--- src/rtl/mem_access_pkg.sv ---
// Shared encodings for the load/store front end: access sizes and controller states.
package mem_access_pkg;

  localparam logic [1:0] SZ_BYTE = 2'd0;
  localparam logic [1:0] SZ_HALF = 2'd1;
  localparam logic [1:0] SZ_WORD = 2'd2;
  localparam logic [1:0] SZ_ILL  = 2'd3;

  typedef enum logic [2:0] {
    IDLE,
    RD,
    CAP,
    WR,
    RESP
  } state_e;

endpackage

--- src/rtl/mem_lane_align.sv ---
// Little-endian lane handling: extracts/extends a load lane and merges store
// data into an existing memory word.
module mem_lane_align
  import mem_access_pkg::*;
(
  input  logic [31:0] word_i,
  input  logic [1:0]  off_i,
  input  logic [1:0]  size_i,
  input  logic        signed_i,
  input  logic [31:0] wdata_i,
  output logic [31:0] load_o,
  output logic [31:0] merge_o
);

  logic [7:0]  byte_v;
  logic [15:0] half_v;

  always_comb begin
    byte_v  = word_i[{off_i, 3'b000} +: 8];
    half_v  = off_i[1] ? word_i[31:16] : word_i[15:0];
    load_o  = word_i;
    merge_o = wdata_i;
    case (size_i)
      SZ_BYTE: begin
        load_o  = {{24{signed_i & byte_v[7]}}, byte_v};
        merge_o = word_i;
        merge_o[{off_i, 3'b000} +: 8] = wdata_i[7:0];
      end
      SZ_HALF: begin
        load_o  = {{16{signed_i & half_v[15]}}, half_v};
        merge_o = word_i;
        merge_o[{off_i[1], 4'b0000} +: 16] = wdata_i[15:0];
      end
      default: begin
        load_o  = word_i;
        merge_o = wdata_i;
      end
    endcase
  end

endmodule

--- src/rtl/mem_access_ctrl.sv ---
// Byte-addressed load/store front end for a word-only memory; sub-word stores
// are done as read-modify-write, one request outstanding at a time.
module mem_access_ctrl
  import mem_access_pkg::*;
#(
  parameter int unsigned SIZE = 32
) (
  input  logic        clk,
  input  logic        reset,
  input  logic        req_valid,
  output logic        req_ready,
  input  logic        req_we,
  input  logic [1:0]  req_size,
  input  logic        req_signed,
  input  logic [31:0] req_addr,
  input  logic [31:0] req_wdata,
  output logic        rsp_valid,
  input  logic        rsp_ready,
  output logic [31:0] rsp_rdata,
  output logic        rsp_err,
  output logic [31:0] mem_address,
  output logic [31:0] mem_data,
  output logic        mem_memW,
  output logic        mem_memR,
  input  logic [31:0] mem_readData
);

  state_e      state_q, state_d;
  logic        ready_q, ready_d;
  logic [31:0] addr_q, addr_d;
  logic [31:0] data_q, data_d;
  logic [31:0] rdata_q, rdata_d;
  logic        err_q, err_d;

  logic        we_q;
  logic [1:0]  size_q;
  logic        signed_q;
  logic [1:0]  off_q;
  logic [31:0] wdata_q;

  logic        accept;
  logic        req_err;
  logic        ld_req;
  logic [31:0] load_val;
  logic [31:0] merge_val;

  assign accept  = req_valid && ready_q;
  assign req_err = (req_size == SZ_ILL)
                || ((req_size == SZ_HALF) && req_addr[0])
                || ((req_size == SZ_WORD) && (req_addr[1:0] != 2'b00))
                || ({2'b00, req_addr[31:2]} > 32'(SIZE - 1));

  mem_lane_align u_align (
    .word_i   (mem_readData),
    .off_i    (off_q),
    .size_i   (size_q),
    .signed_i (signed_q),
    .wdata_i  (wdata_q),
    .load_o   (load_val),
    .merge_o  (merge_val)
  );

  always_comb begin
    state_d = state_q;
    addr_d  = addr_q;
    data_d  = data_q;
    rdata_d = rdata_q;
    err_d   = err_q;
    ld_req  = 1'b0;
    case (state_q)
      IDLE: begin
        if (accept) begin
          ld_req  = 1'b1;
          addr_d  = {2'b00, req_addr[31:2]};
          rdata_d = '0;
          err_d   = req_err;
          if (req_we) data_d = req_wdata;
          if (req_err)                           state_d = RESP;
          else if (req_we && req_size == SZ_WORD) state_d = WR;
          else                                    state_d = RD;
        end
      end
      RD:  state_d = CAP;
      CAP: begin
        if (we_q) begin
          data_d  = merge_val;
          state_d = WR;
        end else begin
          rdata_d = load_val;
          state_d = RESP;
        end
      end
      WR:   state_d = RESP;
      RESP: if (rsp_ready) state_d = IDLE;
      default: state_d = IDLE;
    endcase
    ready_d = (state_d == IDLE);
  end

  // ready is registered so it stays low while reset is held and for no longer
  always_ff @(posedge clk or negedge reset) begin
    if (!reset) begin
      state_q <= IDLE;
      ready_q <= 1'b0;
      addr_q  <= '0;
      data_q  <= '0;
      rdata_q <= '0;
      err_q   <= 1'b0;
    end else begin
      state_q <= state_d;
      ready_q <= ready_d;
      addr_q  <= addr_d;
      data_q  <= data_d;
      rdata_q <= rdata_d;
      err_q   <= err_d;
    end
  end

  always_ff @(posedge clk) begin
    if (ld_req) begin
      we_q     <= req_we;
      size_q   <= req_size;
      signed_q <= req_signed;
      off_q    <= req_addr[1:0];
      wdata_q  <= req_wdata;
    end
  end

  assign req_ready   = ready_q;
  assign rsp_valid   = (state_q == RESP);
  assign rsp_rdata   = rdata_q;
  assign rsp_err     = err_q;
  assign mem_address = addr_q;
  assign mem_data    = data_q;
  assign mem_memR    = (state_q == RD);
  assign mem_memW    = (state_q == WR);

endmodule

--- config.mk ---
export PLATFORM = ihp-sg13g2
export DESIGN_NAME = mem_access_ctrl
export DESIGN_NICKNAME = d
export VERILOG_FILES = /design/src/rtl/mem_access_pkg.sv /design/src/rtl/mem_lane_align.sv /design/src/rtl/mem_access_ctrl.sv
export SDC_FILE = /design/constraint.sdc
export NUM_CORES = 1
export LEC_CHECK = 0
export BUFFER_PORTS_ARGS = -buffer_cell sg13g2_buf_1
export CORE_MARGIN = 20
export CORE_UTILIZATION = 48
export DETAILED_ROUTE_END_ITERATION = 12
export PLACE_DENSITY = 0.78
export SETUP_SLACK_MARGIN = 0.1
export SLEW_MARGIN = 20
export SYNTH_ARGS = -nofsm -noshare
export SYNTH_HDL_FRONTEND = slang
export SYNTH_SLANG_ARGS = --single-unit
--- constraint.sdc ---
create_clock -name clk -period 1 [get_ports clk]
set_input_delay 0.1 -clock clk [delete_from_list [all_inputs] [get_ports clk]]
set_output_delay 0.1 -clock clk [all_outputs]
set_load 0.02 [all_outputs]
==> impl_metrics.yaml, run 1 <==
sta:
  fin_crit_sh: 1.29
  setup_ws_ns: -0.288
  rsz0062_at_grt: "yes"
  worst_slew_pin_slew_ns: 0.249
  hold-worst-slack_ns: 0.00585
  clock.fmax_mhz: 777
  slew_viol_final: 0
  fin_skew_ns: 0.0116
  finalHoldViolCount: 0
  maxSlewHeadroom: 0.901
  final.min_clock_period_ns: 1.29
  fanout_violations: 1
  setup_viol: 139
power:
  p_leak_nw: 597
  ir_worst_vdd_v: 0.0238
  p_per_area_mw_per_mm2: 1400
critical_path:
  worstSetupEndpointType: "flop"
  required_ns: 1.24
  crit_start: "off_q[0]$_DFFE_PP_"
  r2r-start: "off_q[0]$_DFFE_PP_"
  cp.arrival_ns: 1.53
  critPathLaunchType: "flop"
  path_class: "flop to flop"
  crit_fanout: 7
die:
  n_tap_cell: 0
  core-area_mm2: 0.0257
  rows: 42
  dieArea_mm2: 0.0409
  ioPinCount: 205
  die_x_um: 202
  start_util: 0.492
  fp.dieH_um: 202
layout:
  final_cells: 1200
  n_antenna_cell: 0
  area_delta_synth_final_pct: 58.7
  drive_gt1_frac: 0.204
  final_cell_area_mm2: 0.0200
  layout.nets: 1297
placement:
  routabilityCongestion: 0.601
  dp_slack_ns: -0.344
  dp_cells: 1013
  post-dp-hpwl_um: 27000
  dpl_cell_area_mm2: 0.0154
  numPortBuffers: 202
detailed_routing:
  dr.first_iter.drc_count: 855
  routed_via_density: 6.99
  drcViolationCount: 0
  wl_metal2_um: 21900
  vias: 8390
  dr.max_layer_used: "Metal5"
  wl_per_cell_um: 39.2
  wl_metal3_um: 18100
  wl_um: 47000
  ant_nets: 0
  metal4RoutedLength_um: 6820
  first_pass_iters: 5
grt:
  grt_pass1_vias: 7734
  grt_pass1_wl_um: 60700
  grt_usage: 0.132
  globalRouteOverflowTotal: 0
  grt_max_degree: 17
  antenna_found_initial: 0
run_status:
  violations: "max-fanout violations, negative setup slack"
  outcome: "finished with violations"
synth:
  synth_area_mm2: 0.0126
  synthesis.instances: 680
  yosys_warnings: 1
  syn_area_per_cell_um2: 18.6
  yosys-top-cells-area: "dfrbpq_1 (53%), mux2_1 (14%), a22oi_1 (7.0%)"
  yosysTopAreaCellShare: 0.532
  synth_ff_type: "dfrbpq_1"
  synth_commonest_cells: "dfrbpq_1 (137), mux2_1 (95), a22oi_1 (82)"
  ys_types: 29
  synth_seq_cells: 137
  yosysMostFrequentCell: "dfrbpq_1"
  yosysTopAreaCell: "dfrbpq_1"
  synth-seq-area-share: 0.532
cts:
  cts.htree.levels: 5
  cts.sinks: 137
  clk_pin_slew_worst_paths_ns: 0.03
  clk_latency_ns: 0.38
  root_buffer: "buf_8"
  cts_made_buffers: 49
  cts_buffer_depth: 3
  cts_tree: "done"
hold_path:
  hold_path_class: "input port to flop"
  hold_start: "mem_readData[2]"
flow_run:
  cap_violations: 0
-- metal layers --
| layer | up-vias | track usage |
|---|---|---|
| Metal1 | 3557 | - |
| Metal2 | 3976 | 0.337 |
| Metal4 | 32 | 0.0225 |
| Metal3 | 825 | 0.190 |
| Metal5 | - | 0 |
-- cell families (layout without fill, tap and decap cells) --
group | after synthesis | in the layout | share of synthesized area
muxes | 96 | 96 | 0.140
other | 2 | 40 | 0.00115
and+or+nand+nor | 182 | 182 | 0.127
DFF | 137 | 137 | 0.532
buffers and inverters | 95 | 577 | 0.0667
AOI/OAI and AO/OA | 168 | 168 | 0.134
-- per-stage QoR --
step / setup TNS, ns / utilization / total power (W)
6_report: -18.64 / 0.780 / 0.0281
5_1_grt: -25.80 / 0.780 / 0.0288
4_1_cts: -3.56 / 0.756 / 0.0262
3_5_place_dp: -8.15 / 0.599 / 0.0181
3_3_place_gp: -3.67 / 0.598 / 0.0179
2_1_floorplan: -1.87 / - / 0.0156
-- report_power, final --
group / switching, W / internal [W]
sequential: 0.00104 / 0.0102
clock: 0.00216 / 0.00477
combinational: 0.00501 / 0.00491
-- layout make-up --
class,instances,area (um2)
Inverter,30,172
Sequential cell,137,6720
Clock inverter,9,49.0
Clock buffer,49,1500
Tie cell,40,290
Fill cell,845,5640
Timing Repair Buffer,489,6000
Multi-Input combinational cell,446,5300
-- timing repair --
action                                  in CTS  in global routing
hold buffers                                84                  0
resized for setup                          117                 66
endpoints found under the setup margin     138                141
setup buffers                               30                 16
pin swaps                                   54                 53
hold endpoints to repair                   107                  0
-- final timing paths --
check | depth (start not counted) | slack (ns) | end
worst max-delay path | 8 | -0.29 | mem_data[13]$_DFFE_PN0P_
worst min-delay path | 3 | 0.006 | rsp_rdata[2]$_DFFE_PN0P_
worst max register to register | 8 | -0.29 | mem_data[13]$_DFFE_PN0P_
worst min register to register | 2 | 0.29 | mem_data[29]$_DFFE_PN0P_
max in group asynchronous | 3 | 0.57 | mem_address[13]$_DFFE_PN0P_
min in group asynchronous | 2 | 0.21 | rsp_rdata[20]$_DFFE_PN0P_
-- flip-flops by register name, summed over array words and instances (netlist names) --
register,cells
mem_data,32
rsp_rdata,32
wdata_q,32
mem_address,30
state_q,3
off_q,2
size_q,2
req_ready,1
rsp_err,1
signed_q,1
we_q,1
-- critical path, cell delays in order (launching register included) --
cell and delay (ns):
dfrbpq_2 0.21, buf_8 0.10, buf_1 0.11, or2_1 0.14, a21oi_2 0.08, buf_2 0.13, a22oi_1 0.18, a21oi_2 0.12
nand3b_1 0.10
-- layout by cell type (no fill, tap or decap), types with 36 or more instances in the layout --
cell type / Yosys / final
a22oi_1: 82 / 82
buf_1: 22 / 282
buf_16: 0 / 36
buf_2: 26 / 42
buf_8: 4 / 78
dfrbpq_1: 137 / 130
dlygate4sd3_1: 0 / 84
inv_1: 30 / 36
mux2_1: 95 / 95
o21ai_1: 45 / 45
tiehi: 1 / 38
No activity file was read; power rests on OpenSTA's default activity.
==> run 2: changes to the inputs <==
--- a/config.mk
+++ b/config.mk
@@ -7,11 +7,13 @@
 export LEC_CHECK = 0
 export BUFFER_PORTS_ARGS = -buffer_cell sg13g2_buf_1
 export CORE_MARGIN = 20
-export CORE_UTILIZATION = 48
+export CORE_UTILIZATION = 49
 export DETAILED_ROUTE_END_ITERATION = 12
-export PLACE_DENSITY = 0.78
+export PLACE_DENSITY = 0.79
 export SETUP_SLACK_MARGIN = 0.1
+export SKIP_LAST_GASP = 1
 export SLEW_MARGIN = 20
 export SYNTH_ARGS = -nofsm -noshare
 export SYNTH_HDL_FRONTEND = slang
+export SYNTH_HIERARCHICAL = 1
 export SYNTH_SLANG_ARGS = --single-unit
==> run 2 against run 1 <==
The flow still finishes with violations (max-fanout violations, negative setup slack); utilization up 1.3 points; critical path type unchanged; sequential power about the same; combinational power up 15%; die area up 1.1%; critical endpoint is now rsp_rdata[4]$_DFFE_PN0P_; register-to-register slack worse by 0.04 ns; area after synthesis up 3.5%; clock power up 0.9%; largest cell class unchanged.
==> impl_metrics.yaml, run 2 <==
run_status:
  outcome: "finished with violations"
  violations: "max-fanout violations, negative setup slack"
hold_path:
  hold_path_class: "input port to flop"
  hold_path_end: "mem_address[25]$_DFFE_PN0P_"
  hold_start: "req_addr[27]"
  hold_depth: 3
sta:
  worst_slew_pin_slew_ns: 0.272
  final.min_clock_period_ns: 1.33
  fanout_violations: 1
  setup_ws_ns: -0.326
  fin_crit_sh: 1.33
  setup_viol: 140
  fin_skew_ns: 0.0260
  setup_tns_ns: -25.75
  hold-worst-slack_ns: 0.0260
  slew_viol_final: 0
  maxSlewHeadroom: 0.891
  rsz0062_at_grt: "yes"
  finalHoldViolCount: 0
  clock.fmax_mhz: 754
synth:
  synth_mux_area_frac: 0.230
  synth_commonest_cells: "mux2_1 (166), dfrbpq_1 (137), a22oi_1 (52)"
  synth_area_mm2: 0.0131
  synth-seq-area-share: 0.513
  synthesis.instances: 665
  ys_types: 30
  synth-simple-area-share: 0.109
  yosys_warnings: 4
  synth-xor-area-share: 0
  syn_area_per_cell_um2: 19.7
  synth_seq_cells: 137
  yosysTopAreaCell: "dfrbpq_1"
  yosysTopAreaCellShare: 0.513
  synth_comb_area_leader: "multiplexers"
  synth_ff_type: "dfrbpq_1"
  yosys-top-cells-area: "dfrbpq_1 (51%), mux2_1 (23%), a22oi_1 (4.3%)"
  synth_compound_area_frac: 0.0841
  yosysMostFrequentCell: "mux2_1"
grt:
  grt_pass1_wl_um: 58600
  antenna_found_initial: 0
  grt_max_degree: 17
  grt_usage: 0.127
  globalRouteOverflowTotal: 0
  grt_pass1_vias: 7414
placement:
  dp_slack_ns: -0.141
  post-dp-hpwl_um: 26500
  dp_cells: 996
  routabilityCongestion: 0.576
  numPortBuffers: 202
detailed_routing:
  metal4RoutedLength_um: 5830
  dr.first_iter.drc_count: 710
  wl_metal2_um: 23200
  ant_nets: 0
  dr.max_layer_used: "Metal5"
  first_pass_iters: 5
  vias: 7921
  drcViolationCount: 0
  wl_metal3_um: 18200
  wl_per_cell_um: 40.2
  routed_via_density: 6.74
  wl_um: 47200
critical_path:
  path_class: "flop to flop"
  rr_endpoint: "rsp_rdata[4]$_DFFE_PN0P_"
  worstSetupEndpointType: "flop"
  slowest_stage: "dfrbpq_2"
  crit_fanout: 6
  cp.arrival_ns: 1.57
  crit_start: "off_q[0]$_DFFE_PP_"
  max_stage_delay_ns: 0.19
  required_ns: 1.24
  cp_cell_sequence: "buf_2, nand2b_2, buf_4, buf_8, nor2_2, buf_2, a22oi_1, o21ai_1, inv_1, o21ai_1"
  r2r_cells: 10
  rrSetupSlack_ns: -0.33
  r2r-start: "off_q[0]$_DFFE_PP_"
  critPathLaunchType: "flop"
die:
  dieArea_mm2: 0.0413
  fp.dieH_um: 203
  n_tap_cell: 0
  start_util: 0.506
  rows: 42
  die_x_um: 203
  core-area_mm2: 0.0258
  ioPinCount: 205
cts:
  cts_tree: "done"
  cts_buffer_depth: 3
  clk_latency_ns: 0.38
  cts.htree.levels: 5
  cts_made_buffers: 49
  clk_pin_slew_worst_paths_ns: 0.03
  root_buffer: "buf_8"
  cts.sinks: 137
layout:
  regArea_mm2: 0.00672
  area_delta_synth_final_pct: 56.8
  n_antenna_cell: 0
  layout.nets: 1272
  final_common_cell: "buf_1"
  multi_input_area_mm2: 0.00561
  most-common-layout-cells: "buf_1 (263), mux2_1 (166), dfrbpq_1 (130), buf_8 (69), dlygate4sd3_1 (64)"
  post-route-util: 0.793
  final_cells: 1175
  drive_gt1_frac: 0.207
  fillers: 813
power:
  p_leak_nw: 590
  ir_worst_vdd_v: 0.0231
  p_per_area_mw_per_mm2: 1460
flow_run:
  cap_violations: 0
## run 2: changes by cell type in the layout (fill, tap and decap cells not counted), moves of 11 or more
| cell | delta |
|---|---|
| nand4_1 | -16 |
| buf_16 | +14 |
| a21oi_1 | -18 |
| inv_2 | +11 |
| mux2_1 | +71 |
| a21oi_2 | -13 |
| nand3_1 | +20 |
| dlygate4sd3_1 | -20 |
| a22oi_1 | -30 |
| buf_1 | -19 |
| nor2b_1 | -12 |
## run 2: report_power, final
group	internal [W]	switching (W)
combinational	0.00613	0.00528
sequential	0.0102	0.00125
clock	0.00477	0.00222
total	0.0211	0.00876
## run 2: what timing repair did
action	CTS	global route
hold endpoints to repair	66	1
resized for setup	86	96
setup buffers	27	30
pin swaps	35	24
endpoints found under the setup margin	138	164
hold buffers	63	1
## run 2: worst max path at each step
stage / slack (ns) / depth (start not counted) / end
final: -0.33 / 10 / rsp_rdata[4]$_DFFE_PN0P_
after global routing: -0.39 / 10 / rsp_rdata[4]$_DFFE_PN0P_
after CTS: -0.13 / 8 / rsp_rdata[22]$_DFFE_PN0P_
after detailed placement: -0.14 / 8 / rsp_rdata[26]$_DFFE_PN0P_
after global placement: -0.10 / 6 / state_q[1]$_DFF_PN0_
after floorplan: -0.08 / 7 / mem_data[16]$_DFFE_PN0P_
## run 2: final cells by class
class | count | area share
repair buffers | 466 | 0.297
clock inverters | 9 | 0.00239
inverters | 38 | 0.0112
flip-flops and latches | 137 | 0.328
tie cells | 40 | 0.0142
clock buffers | 49 | 0.0734
multi-input cells | 436 | 0.274
## run 2: per-stage QoR
step                power (W)  area (um2)
CTS                    0.0273       19300
finish                 0.0299       20500
global placement       0.0190       15800
floorplan              0.0168       13800
global route           0.0307       20500
detailed placement     0.0192       15800
## run 2: critical path: cells and delay by family (launching register included)
family	cells	cell delay, ns
AND/OR/NAND/NOR	2	0.25
AO/OA/AOI/OAI	3	0.29
buffers and inverters	5	0.46
flip-flops	1	0.19
## run 2: per-layer routing
| layer | track usage | up-vias |
|---|---|---|
| Metal1 | - | 3459 |
| Metal2 | 0.319 | 3802 |
| Metal3 | 0.185 | 636 |
| Metal4 | 0.0213 | 24 |
| Metal5 | 0 | - |
## run 2: cells by family (layout without fill, tap and decap cells)
kind of cell           Yosys count  count (layout)
buffers and inverters           90             562
other                            2              40
flip-flops                     137             137
AND/OR/NAND/NOR                161             161
AO/OA/AOI/OAI                  109             109
multiplexers                   166             166
==> run 3: changes to the inputs <==
--- a/config.mk
+++ b/config.mk
@@ -11,6 +11,7 @@
 export DETAILED_ROUTE_END_ITERATION = 12
 export PLACE_DENSITY = 0.79
 export SETUP_SLACK_MARGIN = 0.1
+export SKIP_CTS_REPAIR_TIMING = 1
 export SKIP_LAST_GASP = 1
 export SLEW_MARGIN = 20
 export SYNTH_ARGS = -nofsm -noshare
==> run 3 against run 2 <==
Wire length down 15%; utilization down 4.1 points; design area down 5.2%; register-to-register slack better by 0.09 ns; the flow still finishes with violations (max-fanout violations, negative setup slack); hold slack worse by 0.024 ns; largest power group unchanged; non-clock buffer count down 42; flip-flop and latch count unchanged; power down 6.1%; clock-buffer cell count unchanged; combinational power down 14%; highest routed layer unchanged; maximum frequency up 7.5%.
==> impl_metrics.yaml, run 3 (same netlist as run 2, synthesis figures left out) <==
cts:
  cts_tree: "done"
  cts.sinks: 137
  clk_latency_ns: 0.37
  cts_made_buffers: 49
  cts.htree.levels: 5
  cts_buffer_depth: 3
  clk_pin_slew_worst_paths_ns: 0.03
  root_buffer: "buf_8"
sta:
  maxSlewHeadroom: 0.895
  setup_tns_ns: -20.93
  finalHoldViolCount: 0
  rsz0062_at_grt: "yes"
  worst_slew_pin_slew_ns: 0.262
  slew_viol_final: 0
  setup_viol: 140
  setup_ws_ns: -0.233
  final.min_clock_period_ns: 1.23
  clock.fmax_mhz: 811
  fanout_violations: 1
  fin_skew_ns: 0.0117
  fin_crit_sh: 1.23
detailed_routing:
  wl_um: 40000
  routed_via_density: 6.30
  drcViolationCount: 0
  wl_metal2_um: 20800
  ant_nets: 0
  vias: 7140
  dr.first_iter.drc_count: 582
  wl_per_cell_um: 35.3
  first_pass_iters: 5
  wl_metal3_um: 16100
  metal4RoutedLength_um: 2990
layout:
  layout.nets: 1230
  drive_gt1_frac: 0.169
  regArea_mm2: 0.00672
  final_common_cell: "buf_1"
  multi_input_area_mm2: 0.00558
  n_antenna_cell: 0
  final_cell_area_mm2: 0.0194
  area_delta_synth_final_pct: 48.6
  fillers: 951
  most-common-layout-cells: "buf_1 (267), mux2_1 (166), dfrbpq_1 (131), buf_8 (61), dlygate4sd3_1 (58)"
run_status:
  violations: "max-fanout violations, negative setup slack"
  outcome: "finished with violations"
power:
  p_per_area_mw_per_mm2: 1440
  p_leak_nw: 618
  ir_worst_vdd_v: 0.0187
placement:
  routabilityCongestion: 0.576
  post-dp-hpwl_um: 26500
  dpl_cell_area_mm2: 0.0158
  numPortBuffers: 202
die:
  core-area_mm2: 0.0258
  rows: 42
  n_tap_cell: 0
  dieArea_mm2: 0.0413
  ioPinCount: 205
  start_util: 0.506
  die_x_um: 203
  fp.dieH_um: 203
grt:
  grt_pass1_vias: 6558
  grt_usage: 0.105
  antenna_found_initial: 0
  globalRouteOverflowTotal: 0
  grt_max_degree: 17
  grt_pass1_wl_um: 48600
critical_path:
  critPathLaunchType: "flop"
  rrSetupSlack_ns: -0.23
  worstSetupEndpointType: "flop"
  crit_fanout: 7
  r2r-start: "state_q[0]$_DFF_PN0_"
  path_class: "flop to flop"
  cp.arrival_ns: 1.49
  required_ns: 1.26
  rr_endpoint: "rsp_rdata[14]$_DFFE_PN0P_"
  r2r_cells: 9
flow_run:
  cap_violations: 0
hold_path:
  hold_path_end: "mem_address[12]$_DFFE_PN0P_"
  hold_start: "req_addr[14]"
  hold_path_class: "input port to flop"
  hold_depth: 3
## run 3: routing by layer
| layer | vias to the layer above | share of wire | global-route usage |
|---|---|---|---|
| Metal3 | 368 | 0.40 | 0.171 |
| Metal4 | 2 | 0.075 | 0.00202 |
| Metal1 | 3361 | - | - |
| Metal5 | - | 0.00030 | 0 |
| Metal2 | 3409 | 0.52 | 0.255 |
## run 3: power by group
part	switching [W]	internal (W)	total (W)
Clock	0.00213	0.00477	0.00690
Combinational	0.00463	0.00522	0.00985
Sequential	0.00111	0.0102	0.0113
Total	0.00787	0.0202	0.0281
## run 3: cell type report
type,count,area share
Clock buffer,49,0.0774
Clock inverter,9,0.00252
Inverter,38,0.0116
Multi-Input combinational cell,436,0.287
Sequential cell,137,0.346
Tie cell,40,0.0149
Timing Repair Buffer,424,0.260
## run 3: worst max-delay path by stage
stage                               startpoint                   endpoint  slack [ns]  cells past startpoint
after floorplan            size_q[0]$_DFFE_PP_   mem_data[16]$_DFFE_PN0P_       -0.08                      7
after global placement            req_addr[22]       state_q[1]$_DFF_PN0_       -0.10                      6
after detailed placement    off_q[0]$_DFFE_PP_  rsp_rdata[26]$_DFFE_PN0P_       -0.14                      8
after CTS                 state_q[0]$_DFF_PN0_                   mem_memR       -0.19                      4
after global routing      state_q[0]$_DFF_PN0_  rsp_rdata[14]$_DFFE_PN0P_       -0.28                      9
final                     state_q[0]$_DFF_PN0_  rsp_rdata[14]$_DFFE_PN0P_       -0.23                      9
## run 3: per-stage QoR
step                      total power, W  utilization  instances  setup slack, ns  hold WS, ns
after global placement            0.0190        0.611        996           -0.105        0.274
after floorplan                   0.0168            -        703          -0.0849        0.197
after detailed placement          0.0192        0.611        996           -0.141        0.280
after CTS                         0.0260        0.671       1054           -0.187       -0.109
final                             0.0281        0.752       1133           -0.233      0.00202
after global routing              0.0290        0.752       1133           -0.278      -0.0124
## run 3: worst max-delay path, stage by stage, from the launching register on
cell and delay, ns:
dfrbpq_2 0.21, nor2_2 0.12, nand4_1 0.18, buf_2 0.15
buf_16 0.09, buf_16 0.08, buf_16 0.07, buf_2 0.09
nand3_1 0.07, o21ai_1 0.05
